File: src/rtl/memory_access_controller_pkg.sv
// Shared types for the memory access controller: FSM state encoding and
// address alignment helper.
package memory_access_controller_pkg;

  typedef enum logic [1:0] {
    IDLE     = 2'b00,
    REQ      = 2'b01,
    WAIT_RSP = 2'b10,
    DONE     = 2'b11
  } state_t;

  localparam int ADDR_W = 32;
  localparam int DATA_W = 32;
  localparam int MASK_W = 4;
  localparam int CNT_W  = 8;

  function automatic logic [ADDR_W-1:0] word_align(input logic [ADDR_W-1:0] addr);
    return {addr[ADDR_W-1:2], 2'b00};
  endfunction

endpackage

File: src/rtl/memory_access_controller.sv
// Bridges core load/store requests onto a valid/ready request channel and an
// unthrottled response channel, with a timeout that completes as a fault.
module memory_access_controller
  import memory_access_controller_pkg::*;
#(
  parameter int unsigned TIMEOUT_CYCLES = 255
) (
  input  logic              clk,
  input  logic              reset,
  input  logic              memory_read,
  input  logic              memory_write,
  input  logic [ADDR_W-1:0] address,
  input  logic [DATA_W-1:0] write_data,
  input  logic [MASK_W-1:0] write_mask,
  output logic [DATA_W-1:0] read_data,
  output logic              write_done,
  output logic              mem_stall,
  output logic              access_fault,
  output logic              bus_req_valid,
  input  logic              bus_req_ready,
  output logic              bus_we,
  output logic [ADDR_W-1:0] bus_addr,
  output logic [DATA_W-1:0] bus_wdata,
  output logic [MASK_W-1:0] bus_wmask,
  input  logic              bus_rsp_valid,
  input  logic [DATA_W-1:0] bus_rdata,
  output state_t            fsm_state
);

  localparam logic [CNT_W-1:0] TIMEOUT_LAST = CNT_W'(TIMEOUT_CYCLES - 1);

  state_t           state, next_state;
  logic [CNT_W-1:0] count;
  logic             fault_q;
  logic             latch_req;
  logic             load_rsp;
  logic             set_fault;
  logic             timeout_hit;

  // Request channel: a transfer happens on the rising edge where
  // bus_req_valid && bus_req_ready; valid and every bus_* field stay constant
  // from the first REQ cycle until that edge. Responses are never back-pressured.
  assign bus_req_valid = (state == REQ);
  assign timeout_hit   = (count >= TIMEOUT_LAST);
  assign mem_stall     = (memory_read | memory_write) && (state != DONE);
  assign write_done    = (state == DONE) && bus_we && !fault_q;
  assign access_fault  = (state == DONE) && fault_q;
  assign fsm_state     = state;

  always_comb begin
    next_state = state;
    latch_req  = 1'b0;
    load_rsp   = 1'b0;
    set_fault  = 1'b0;
    case (state)
      IDLE: begin
        if (memory_read || memory_write) begin
          latch_req  = 1'b1;
          next_state = REQ;
        end
      end
      REQ: begin
        if (bus_req_ready) begin
          next_state = WAIT_RSP;
        end else if (timeout_hit) begin
          set_fault  = 1'b1;
          next_state = DONE;
        end
      end
      WAIT_RSP: begin
        // A response on the expiry cycle still completes normally.
        if (bus_rsp_valid) begin
          load_rsp   = 1'b1;
          next_state = DONE;
        end else if (timeout_hit) begin
          set_fault  = 1'b1;
          next_state = DONE;
        end
      end
      DONE:    next_state = IDLE;
      default: next_state = IDLE;
    endcase
  end

  always_ff @(posedge clk or negedge reset) begin
    if (!reset) begin
      state     <= IDLE;
      count     <= '0;
      read_data <= '0;
      fault_q   <= 1'b0;
      bus_we    <= 1'b0;
      bus_addr  <= '0;
      bus_wdata <= '0;
      bus_wmask <= '0;
    end else begin
      state   <= next_state;
      fault_q <= set_fault;
      if (latch_req) begin
        // A simultaneous read and write request is treated as a write.
        bus_we    <= memory_write;
        bus_addr  <= word_align(address);
        bus_wdata <= write_data;
        bus_wmask <= write_mask;
        count     <= '0;
      end else if (state == REQ || state == WAIT_RSP) begin
        count <= count + CNT_W'(1);
      end
      if (load_rsp && !bus_we) begin
        read_data <= bus_rdata;
      end else if (set_fault) begin
        read_data <= '0;
      end
    end
  end

endmodule
File: config.mk
export PLATFORM = asap7
export DESIGN_NAME = memory_access_controller
export DESIGN_NICKNAME = d
export VERILOG_FILES = /design/src/rtl/memory_access_controller_pkg.sv /design/src/rtl/memory_access_controller.sv
export SDC_FILE = /design/constraint.sdc
export NUM_CORES = 1
export LEC_CHECK = 0
export ABC_AREA = 1
export ABC_CLOCK_PERIOD_IN_PS = 340
export BUFFER_PORTS_ARGS = -buffer_cell BUFx2_ASAP7_75t_R
export CAP_MARGIN = 20
export CORE_ASPECT_RATIO = 0.7
export CORE_MARGIN = 1
export CORE_UTILIZATION = 56
export CORNER = TC
export CTS_BUF_LIST = BUFx8_ASAP7_75t_R
export DETAILED_ROUTE_END_ITERATION = 6
export PLACE_DENSITY = 0.95
export SYNTH_ARGS = -nofsm -noshare
export SYNTH_HDL_FRONTEND = slang
export SYNTH_SLANG_ARGS = --single-unit
export TNS_END_PERCENT = 30
File: constraint.sdc
# times in ps, capacitances in fF
create_clock -name clk -period 340 [get_ports clk]
set_input_delay 51 -clock clk [delete_from_list [all_inputs] [get_ports clk]]
set_output_delay 51 -clock clk [all_outputs]
set_load 5 [all_outputs]
# [After elaboration in Yosys (flattened, before gate mapping)]
# Index checks and enable logic that the tools add are counted.
[op_classes] addsub=1 n_lt_le_gt_ge=1 eq_ne=5 muxes=17 bitwise_logic=1 reduce_logical=12
[op_table] op="32-bit 2-to-1 mux" count=2
[op_table] op="8-bit 2-to-1 mux" count=2
[op_table] op="8-bit by 1-bit adder with 8-bit output (second input constant)" count=1
[op_table] op="8-bit greater-or-equal comparator (second input constant)" count=1
[op_table] op="2-bit 2-to-1 mux" count=4
[op_table] op="2-bit one-hot mux with 4 select lines" count=1
[op_table] op="1-bit 2-to-1 mux" count=7
[op_table] op="1-bit logical AND" count=5
[op_table] op="2-bit == test (second input constant)" count=2
[op_table] op="2-bit inequality test (second input constant)" count=2
[op_table] op="2-bit nonzero test" count=2
[op_table] op="2-bit by 1-bit == test with 1-bit output (second input constant)" count=1
[op_table] op="1-bit logical NOT" count=2
[op_table] op="2-bit logical NOT" count=1
[op_table] op="1-bit logical OR" count=2
[op_table] op="1-bit one-hot mux with 2 select lines" count=1
[op_table] op="1-bit OR" count=1
[word_totals] register_bits=110 inputBits=106 out_inout_bits=107 word_cells=45

# [Depth between registers and ports, before layout]
# Gate-level depths: netlist of the first run.
[logic_depth] ltp_word=6 depth_mapped=8 depth_no_buf=6

# [Worst setup path before layout of the first run]
# No wires, ideal clock.
[synth_timing] kind="register to register" start="register count[2]" end="register read_data[10]" setup_time_ps=26.9 arrival_time_ps=204.5 required_ps=313.1 path_slack_ps=108.5 path_stages_with_launch=7 path_buffers=1 synth_period_minus_slack_ps=231.5 path_cell_list="DFFASRHQNx1 NOR2x1 AND2x2 NAND2x2 OAI21x1 BUFx6f OAI21x1"
[synth_between] elab_chain_len=5 elab_cells_between_ends=6 classes_between="order compare (1); mux (4); reduce/logical (1)"
[synth_lines] item="from (decl)" line_no="memory_access_controller.sv:33" text="logic [CNT_W-1:0] count;"
[synth_lines] item="from (signal assigned)" line_no="memory_access_controller.sv:106" text="count <= count + CNT_W'(1);"
[synth_lines] item="8-bit greater-or-equal comparator *" line_no="memory_access_controller.sv:44" text="assign timeout_hit = (count >= TIMEOUT_LAST);"
[synth_lines] item="1-bit 2-to-1 mux *" line_no="memory_access_controller.sv:65, memory_access_controller.sv:75"
[synth_lines] item="1-bit 2-to-1 mux, on equally long branches" line_no="memory_access_controller.sv:72, memory_access_controller.sv:63"
[synth_lines] item="1-bit one-hot mux with 2 select lines *" line_no="memory_access_controller.sv:55" text="case (state)"
[synth_lines] item="2-bit nonzero test (no source line) *"
[synth_lines] item="to (signal assigned)" line_no="memory_access_controller.sv:109" text="read_data <= bus_rdata;"
[synth_lines] item="to (decl)" line_no="memory_access_controller.sv:15" text="output logic [DATA_W-1:0] read_data,"
# Every way passes the cells marked *; elsewhere a longest branch is shown, timed or not.
# A chain may end at the register's enable or synchronous reset.

# [Final worst setup path of the first run]
[layout_timing] start="register state[0], in the netlist fsm_state[0]" end="output port write_done"
[layout_between] elab_chain_len=3
[layout_lines] item="from (decl)" line_no="memory_access_controller.sv:32" text="state_t state, next_state;"
[layout_lines] item="from (signal assigned)" line_no="memory_access_controller.sv:96" text="state <= next_state;"
[layout_lines] item="2-bit == test" line_no="memory_access_controller.sv:46" text="assign write_done = (state == DONE) && bus_we && !fault_q;"
[layout_lines] item="1-bit logical AND (2 in series)" line_no="memory_access_controller.sv:46"
[layout_lines] item="to (decl)" line_no="memory_access_controller.sv:16" text="output logic write_done,"
# No other way between the ends.

==> flow_metrics.tcl, run 1 <==
set metrics [dict create \
    finalClockSkew_ps 4.14 \
    overflow 0 \
    power.density_nw_per_um2 22500 \
    root_buffer "BUFx8" \
    grt_pass1_vias 5260 \
    critical_path.cell_chain "NOR2x1, AND3x1, BUFx2" \
    power_frac_seq 0.364 \
    finalSetupViolCount 0 \
    design_area_sq_um 96.8 \
    status "finished clean" \
    cap_violations 0 \
    slew_headroom 0.584 \
    cts.path.max_buffers 2 \
    ant_nets 0 \
    drtIter0Drc 159 \
    core-area_sq_um 129 \
    regToRegSetupSlack_ps 56 \
    dieHeight_um 11.6 \
    hp-class "input port to async pin" \
    critPathKind "register to output port" \
    leakagePower_nw 60.7 \
    layout_common_cells "207 x BUFx2, 110 x DFFASRHQNx1, 110 x TIEHIx1" \
    arrival_ps 250 \
    required_ps 289 \
    num_rows 35 \
    final_nets 918 \
    die_w_um 15.7 \
    num_io_pins 213 \
    final_util 0.750 \
    port_buffers 208 \
    cts_tree "done" \
    wl_m3_um 761 \
    p_sw_frac 0.460 \
    netlist_instances 500 \
    worst_path_largest_cell_delay_ps 100 \
    gp_congestion 0.562 \
    fin_crit_sh 0.885 \
    ys_ff_latch 110 \
    syn2layout_area_growth_pct 31.1 \
    worstRegToRegCells 5 \
    syn_avg_cell_area_sq_um 0.148 \
    seq_area_sq_um 41.7 \
    wl_m4_um 188 \
    start_util 0.572 \
    grt_use_total 0.103 \
    cts_num_sinks 110 \
    placed_cell_area_sq_um 94.1 \
    wl_m2_um 465 \
    post_cts_resize_count 0 \
    htreeDepth 3 \
    diodes 0 \
    switching_power_mw 1.00 \
    max_slew.worst_pin.slew_ps 133 \
    crit_cells 3 \
    crit_path_max_fanout 6 \
    yosysWarnings 1 \
    rsz0062_at_grt "false" \
    slew_violations 0 \
    drc 0 \
    endpoint_kind "output port" \
    crit_slowest_cell "DFFASRHQNx1" \
    clock_latency_ps 56 \
    comb_power_share 0.520 \
    path_clk_slew_ps 21 \
    post_synth_num_cell_types 29 \
    multi_input_area_sq_um 24.3 \
    grt_max_degree 67 \
    layout_commonest_cell "BUFx2" \
    viasPerCell 5.99 \
    grt_pass1_wl_um 2450 \
    wl_per_cell_um 1.73 \
    vias 5315 \
    netlist_area_sq_um 73.8 \
    hold_viol 0 \
    internal_power_mw 1.18 \
    fill_cells 619 \
    start_kind "register" \
    cts_made_buffers 9 \
    max_freq_ghz 3.32 \
    fin_cells 887 \
    crit_buf_inv 1 \
    hold_buffers 0 \
    placed_cells_incl_taps 871 \
    cts_setup_buffers 0 \
    period_minus_slack_ps 301 \
    crit_family "flip-flops" \
    ys_seq_area_frac 0.565 \
    dp_hpwl_um 1220 \
    layout-drive-gt1-share 0.304 \
    clkPwrFrac 0.116 \
    firstDrtPassIters 2 \
    ir_worst_vdd_mv 5.76 \
    tns_ps 0 \
    dieArea_sq_um 182 \
    drt_wl_total_um 1540 \
]
[area by class of cell]
type	count	share of cell area
Clock buffer	11	0.0199
Clock inverter	5	0.00738
Inverter	108	0.0508
Multi-Input combinational cell	255	0.252
Sequential cell	110	0.431
Tap cell	70	0.0211
Tie cell	112	0.0506
Timing Repair Buffer	216	0.168
[metrics by stage]
step           setup WS, ps  hold WS [ps]  power, mW
2_1_floorplan           109          29.8       1.67
6_report               39.2          6.94       2.18
3_5_place_dp           65.3          56.7       1.94
4_1_cts                37.8          9.23       2.18
3_3_place_gp           66.8          56.2       1.91
5_1_grt                31.0          8.57       2.25
[sequential cells by signal (all words and copies together), names as in the netlist]
register and count:
fault_q 1, bus_wmask 4, bus_addr 30, read_data 32
bus_we 1, fsm_state 2, count 8, bus_wdata 32
[power groups by stage]
stage          Sequential [mW]  Combinational [mW]  Clock (mW)
5_1_grt                  0.804                1.18       0.266
3_5_place_dp             0.801                1.13           0
2_1_floorplan            0.773               0.900           0
4_1_cts                  0.792                1.14       0.256
3_3_place_gp             0.794                1.12           0
6_report                 0.791                1.13       0.253
[synthesized netlist by cell type]
master,count,area share
NAND2x1,39,0.046
OR2x2,2,0.0024
NOR2x2,2,0.0040
XOR2x2,2,0.0043
OA21x2,2,0.0028
NAND2x2,2,0.0040
INVx6,1,0.0016
AO21x1,67,0.079
BUFx12f,1,0.0036
BUFx6f,6,0.012
NAND3x1,2,0.0043
OAI21x1,39,0.062
INVx8,1,0.0020
DFFASRHQNx1,110,0.57
INVx2,1,0.00079
NOR3x1,1,0.0022
AO22x1,1,0.0018
INVx1,105,0.062
TIELOx1,1,0.00059
TIEHIx1,1,0.00059
AOI211x1,1,0.0024
AOI21x1,5,0.0079
BUFx4f,3,0.0047
BUFx3,11,0.013
AND3x1,3,0.0036
OR3x1,3,0.0036
NOR2x1,81,0.096
BUFx2,4,0.0040
AND2x2,3,0.0036
[logic make-up after synthesis]
family,count (synthesis),share of synthesized area
AND/OR/NAND/NOR,138,0.170
XOR/XNOR,2,0.00435
AO/OA/AOI/OAI,115,0.156
flip-flops,110,0.565
other,2,0.00119
buffers and inverters,133,0.104
[worst paths after layout]
| kind | from | to |
|---|---|---|
| max in group asynchronous | reset | count[3] |
| worst min-delay path | reset | bus_wdata[26] |
| min in group clk | write_data[21] | bus_wdata[21] |
| worst max-delay path | fsm_state[0] | write_done |
| worst min register to register | read_data[21] | read_data[21] |
| worst max register to register | fsm_state[0] | bus_addr[5] |
[routing by layer]
metal	share of wire	track usage
M2	0.30	0.202
M3	0.50	0.217
M4	0.12	0.0413
M5	0.079	0.0453
M6	0	0
M7	0	0
(Power assumes the default switching activity.)
==> inputs of run 2 (changes only) <==
--- a/config.mk
+++ b/config.mk
@@ -5,7 +5,6 @@
 export SDC_FILE = /design/constraint.sdc
 export NUM_CORES = 1
 export LEC_CHECK = 0
-export ABC_AREA = 1
 export ABC_CLOCK_PERIOD_IN_PS = 340
 export BUFFER_PORTS_ARGS = -buffer_cell BUFx2_ASAP7_75t_R
 export CAP_MARGIN = 20
@@ -16,6 +15,7 @@
 export CTS_BUF_LIST = BUFx8_ASAP7_75t_R
 export DETAILED_ROUTE_END_ITERATION = 6
 export PLACE_DENSITY = 0.95
+export RECOVER_POWER = 100
 export SYNTH_ARGS = -nofsm -noshare
 export SYNTH_HDL_FRONTEND = slang
 export SYNTH_SLANG_ARGS = --single-unit
==> run 2 against run 1 <==
- sequential power decreased by 7.1%
- die area decreased by 0.36%
- global-route usage increased by 1.1 points
- core utilization decreased by 0.75 points
- first-iteration DRC count increased by 6.9%
- worst setup slack got worse by 15 ps
- cell count decreased by 0.68%
- largest cell class unchanged
==> flow_metrics.tcl, run 2 <==
set metrics [dict create \
    vias 5786 \
    drc 0 \
    drtIter0Drc 170 \
    cts_setup_buffers 0 \
    overflow 0 \
    hold_viol 0 \
    comb_power_share 0.542 \
    holdPathStages 2 \
    grt_pass1_vias 5483 \
    layout_common_cells "213 x BUFx2, 110 x INVx1, 110 x DFFASRHQNx1, 110 x TIEHIx1, 73 x AO21x1" \
    cap_violations 0 \
    root_buffer "BUFx8" \
    slew_violations 0 \
    synth-main-ff-cell "DFFASRHQNx1" \
    layout-drive-gt1-share 0.326 \
    fin_crit_sh 0.929 \
    top_regs "bus_wdata x32, read_data x32, bus_addr x30" \
    die_w_um 15.7 \
    wl_m3_um 831 \
    yosys-top-cells-area "DFFASRHQNx1 57%, AO21x1 8.7%, AND3x1 8.2%, INVx1 6.5%, AO22x2 5.8%" \
    wl_per_cell_um 1.94 \
    crit_path_max_fanout 49 \
    tns_ps 0 \
    period_minus_slack_ps 316 \
    ys_async_sr_fraction 1.00 \
    cts.path.max_buffers 2 \
    grt_pass1_wl_um 2720 \
    num_rows 35 \
    start_kind "register" \
    pre_cts_ws_ps 49.5 \
    ys_seq_area_frac 0.568 \
    clkPwrFrac 0.114 \
    ir_worst_vdd_mv 6.37 \
    max_slew.worst_pin.slew_ps 225 \
    clock_latency_ps 57 \
    cts_made_buffers 9 \
    crit_path_end "count[5]" \
    internal_power_mw 1.19 \
    cts_num_sinks 110 \
    ys_ff_latch 110 \
    crit_start "fsm_state[0]" \
    viasPerCell 6.57 \
    power_frac_seq 0.344 \
    firstDrtPassIters 4 \
    leakagePower_nw 59.0 \
    hp-class "input port to register" \
    p_sw_frac 0.442 \
    hold_buffers 0 \
    layout_commonest_cell "BUFx2" \
    post_synth_num_cell_types 28 \
    endpoint_kind "register" \
    syn_avg_cell_area_sq_um 0.146 \
    dieHeight_um 11.6 \
    drt_wl_total_um 1710 \
    yosysWarnings 1 \
    slew_headroom 0.298 \
    regToRegSetupSlack_ps 24 \
    core-area_sq_um 129 \
    wl_m2_um 517 \
    yosysTopAreaCell "DFFASRHQNx1" \
    final_nets 912 \
    path_clk_slew_ps 23 \
    fin_cells 881 \
    worstRegToRegCells 5 \
    dieArea_sq_um 182 \
    hold_start "bus_rdata[25]" \
    yosysTopAreaCellShare 0.568 \
    setup_slack_ps 24.2 \
    diodes 0 \
    synth_common_cells "110 x DFFASRHQNx1, 110 x INVx1, 73 x AO21x1" \
    dp_hpwl_um 1300 \
    finalClockSkew_ps 5.01 \
    switching_power_uw 943 \
    post_cts_resize_count 0 \
    start_util 0.569 \
    critPathKind "register to register" \
    netlist_area_sq_um 73.5 \
    cts_tree "done" \
    num_io_pins 213 \
    htreeDepth 3 \
    placed_cells_incl_taps 865 \
    rr_endpoint "count[5]" \
    max_freq_ghz 3.17 \
    ant_nets 0 \
    finalSetupViolCount 0 \
    power.density_nw_per_um2 22300 \
    rr_startpoint "fsm_state[0]" \
    netlist_instances 503 \
    grt_use_total 0.114 \
    arrival_ps 354 \
    gp_congestion 0.559 \
    wl_m4_um 232 \
    required_ps 378 \
    port_buffers 208 \
    rsz0062_at_grt "false" \
    grt_max_degree 70 \
    status "finished clean" \
    syn2layout_area_growth_pct 30.4 \
]
[run 2: layout make-up]
| class | count | area (sq um) |
|---|---|---|
| Tap cell | 70 | 2.04 |
| Fill cell | 610 | 33.3 |
| Tie cell | 112 | 4.90 |
| Clock inverter | 7 | 0.919 |
| Multi-Input combinational cell | 246 | 23.8 |
| Inverter | 110 | 4.81 |
| Sequential cell | 110 | 41.7 |
| Timing Repair Buffer | 217 | 16.1 |
| Clock buffer | 9 | 1.57 |
[run 2: worst min path at each step]
stage | to | slack (ps)
2_1_floorplan | bus_addr[10] | 30
3_3_place_gp | count[7] | 59
3_5_place_dp | count[7] | 62
4_1_cts | read_data[25] | 14
5_1_grt | read_data[25] | 10
6_report | read_data[25] | 13
[run 2: power groups by stage]
stage	registers, mW	logic, mW	clock network, mW
after floorplan	0.723	0.891	0
after global placement	0.739	1.14	0
after detailed placement	0.745	1.16	0
after CTS	0.735	1.17	0.244
after global routing	0.743	1.20	0.255
final	0.735	1.16	0.243
[run 2: cell families after synthesis]
family,share of synthesized area
buffers and inverters,0.105
and+or+nand+nor,0.151
AOI/OAI and AO/OA,0.169
DFF,0.568
xor gates and xnor gates,0.00655
other,0.00119
[run 2: critical path, stage by stage (launching register included)]
cell and delay, ps:
DFFASRHQNx1 93, AND2x2 41, NAND2x1 30, BUFx3 65
AND3x1 41, AO21x1 17
[run 2: per-layer routing]
metal | vias to the layer above | global-route usage | share of wire
M1 | 2095 | - | -
M2 | 3001 | 0.247 | 0.30
M3 | 533 | 0.231 | 0.49
M4 | 155 | 0.0374 | 0.14
M5 | 2 | 0.0469 | 0.077
M6 | 0 | 0 | 0
M7 | - | 0 | 0
[run 2: through the flow]
stage	instance area, sq um	util	hold WS (ps)	power, mW
after floorplan	78.3	-	29.8	1.61
after global placement	93.7	0.726	59.3	1.88
after detailed placement	93.7	0.726	62.0	1.91
after CTS	96.2	0.745	13.9	2.15
after global routing	95.8	0.742	9.69	2.20
final	95.8	0.742	12.6	2.13
==> inputs of run 3 (changes only) <==
--- a/config.mk
+++ b/config.mk
@@ -10,11 +10,11 @@
 export CAP_MARGIN = 20
 export CORE_ASPECT_RATIO = 0.7
 export CORE_MARGIN = 1
-export CORE_UTILIZATION = 56
+export CORE_UTILIZATION = 30
 export CORNER = TC
 export CTS_BUF_LIST = BUFx8_ASAP7_75t_R
 export DETAILED_ROUTE_END_ITERATION = 6
-export PLACE_DENSITY = 0.95
+export PLACE_DENSITY = 0.63
 export RECOVER_POWER = 100
 export SYNTH_ARGS = -nofsm -noshare
 export SYNTH_HDL_FRONTEND = slang
==> run 3 against run 2 <==
- critical path depth unchanged
- core utilization decreased by 34 points
- non-clock buffer count rose by 2
- sequential power is 1% lower
- cell area is 1.2% higher
- critical path type unchanged
- largest power group unchanged
==> flow_metrics.tcl, run 3 (synthesized netlist as in run 2, its figures left out) <==
set metrics [dict create \
    status "finished clean" \
    layout_common_cells "213 x BUFx2, 111 x INVx1, 110 x DFFASRHQNx1, 110 x TIEHIx1, 73 x AO21x1" \
    dieArea_sq_um 312 \
    firstDrtPassIters 4 \
    crit_path_max_fanout 69 \
    max_freq_ghz 2.97 \
    cts_num_sinks 110 \
    max_slew.worst_pin.slew_ps 199 \
    switching_power_uw 925 \
    start_kind "register" \
    p_sw_frac 0.435 \
    drt_wl_total_um 1750 \
    slew_headroom 0.377 \
    cts_tree "done" \
    clock_latency_ps 58 \
    overflow 0 \
    path_clk_slew_ps 23 \
    dp_hpwl_um 1280 \
    power.density_nw_per_um2 22000 \
    root_buffer "BUFx8" \
    top_regs "bus_wdata x32, read_data x32, bus_addr x30" \
    cts_made_buffers 9 \
    num_rows 48 \
    ir_worst_vdd_mv 4.85 \
    period_minus_slack_ps 337 \
    wl_per_cell_um 1.93 \
    rsz0062_at_grt "false" \
    htreeDepth 3 \
    cts.path.max_buffers 2 \
    die_w_um 20.7 \
    post_cts_resize_count 0 \
    hold_buffers 0 \
    finalSetupViolCount 0 \
    layout-drive-gt1-share 0.333 \
    ant_nets 0 \
    endpoint_kind "register" \
    report.power.total_mw 2.13 \
    slew_violations 0 \
    layout_commonest_cell "BUFx2" \
    required_ps 379 \
    grt_pass1_vias 5077 \
    viasPerCell 6.17 \
    fin_crit_sh 0.991 \
    hp-class "input port to register" \
    diodes 0 \
    cap_violations 0 \
    final_nets 914 \
    vias 5611 \
    dieHeight_um 15.1 \
    port_buffers 208 \
    power_frac_seq 0.341 \
    num_io_pins 213 \
    clkPwrFrac 0.116 \
    drc 0 \
    leakagePower_nw 59.4 \
    grt_use_total 0.0672 \
    gp_congestion 0.548 \
    hold_viol 0 \
    start_util 0.304 \
    cts_setup_buffers 0 \
    core-area_sq_um 241 \
    internal_power_mw 1.20 \
    arrival_ps 376 \
    critPathKind "register to register" \
    drtIter0Drc 167 \
    finalClockSkew_ps 5.47 \
    comb_power_share 0.543 \
    grt_pass1_wl_um 2660 \
    tns_ps 0 \
    grt_max_degree 70 \
    syn2layout_area_growth_pct 32.0 \
]
[run 3: cell count changes in the layout (fill, tap and decap cells not counted), sizes merged]
cell | before | now
INV | 116 | 114
BUF | 226 | 229
CKINVDC | 1 | 2
[run 3: layout make-up]
| class | count | area (sq um) |
|---|---|---|
| inverter | 110 | 4.81 |
| timing repair buffer | 219 | 16.2 |
| fill | 1235 | 144 |
| tap | 96 | 2.80 |
| multi-input combinational | 246 | 23.9 |
| clock buffer | 10 | 1.75 |
| tie | 112 | 4.90 |
| sequential | 110 | 41.7 |
| clock inverter | 6 | 0.948 |
[run 3: worst paths after layout]
| check | startpoint | to | slack, ps | depth (start not counted) |
|---|---|---|---|---|
| hold / removal | bus_rdata[12] | read_data[12] | 12 | 2 |
| hold reg to reg | count[7] | count[7] | 60 | 1 |
| min in group asynchronous | reset | count[5] | 16 | 1 |
| setup reg to reg | fsm_state[1] | count[1] | 3 | 5 |
| setup / recovery | fsm_state[1] | count[1] | 3 | 5 |
| max in group asynchronous | reset | bus_addr[19] | 185 | 2 |
[run 3: power by group through the flow]
stage | clock network [mW] | registers, mW | logic (mW)
6_report | 0.247 | 0.727 | 1.16
2_1_floorplan | 0 | 0.723 | 0.891
3_5_place_dp | 0 | 0.738 | 1.17
5_1_grt | 0.264 | 0.738 | 1.21
4_1_cts | 0.254 | 0.728 | 1.17
3_3_place_gp | 0 | 0.738 | 1.16
[run 3: stage by stage]
stage	cells	setup WS (ps)	util	area, sq um	hold WS (ps)
after floorplan	613	83.9	-	78.3	29.8
after global placement	893	45.1	0.392	94.6	60.6
after detailed placement	893	43.2	0.392	94.6	60.9
after CTS	909	23.7	0.403	97.3	5.50
after global routing	909	11.4	0.402	97.0	8.81
final	909	3.07	0.402	97.0	12.0
[run 3: critical path, cell delays in order, from the launching register on]
cell and delay, ps:
DFFASRHQNx1 89, AND2x2 33, BUFx3 74, AO21x1 51
AO21x1 21, OA21x2 20
[run 3: layer usage]
| metal | track usage | wire length, um |
|---|---|---|
| M7 | 0 | 0 |
| M6 | 0 | 0 |
| M5 | 0.0255 | 103 |
| M4 | 0.0336 | 194 |
| M3 | 0.115 | 732 |
| M2 | 0.160 | 722 |
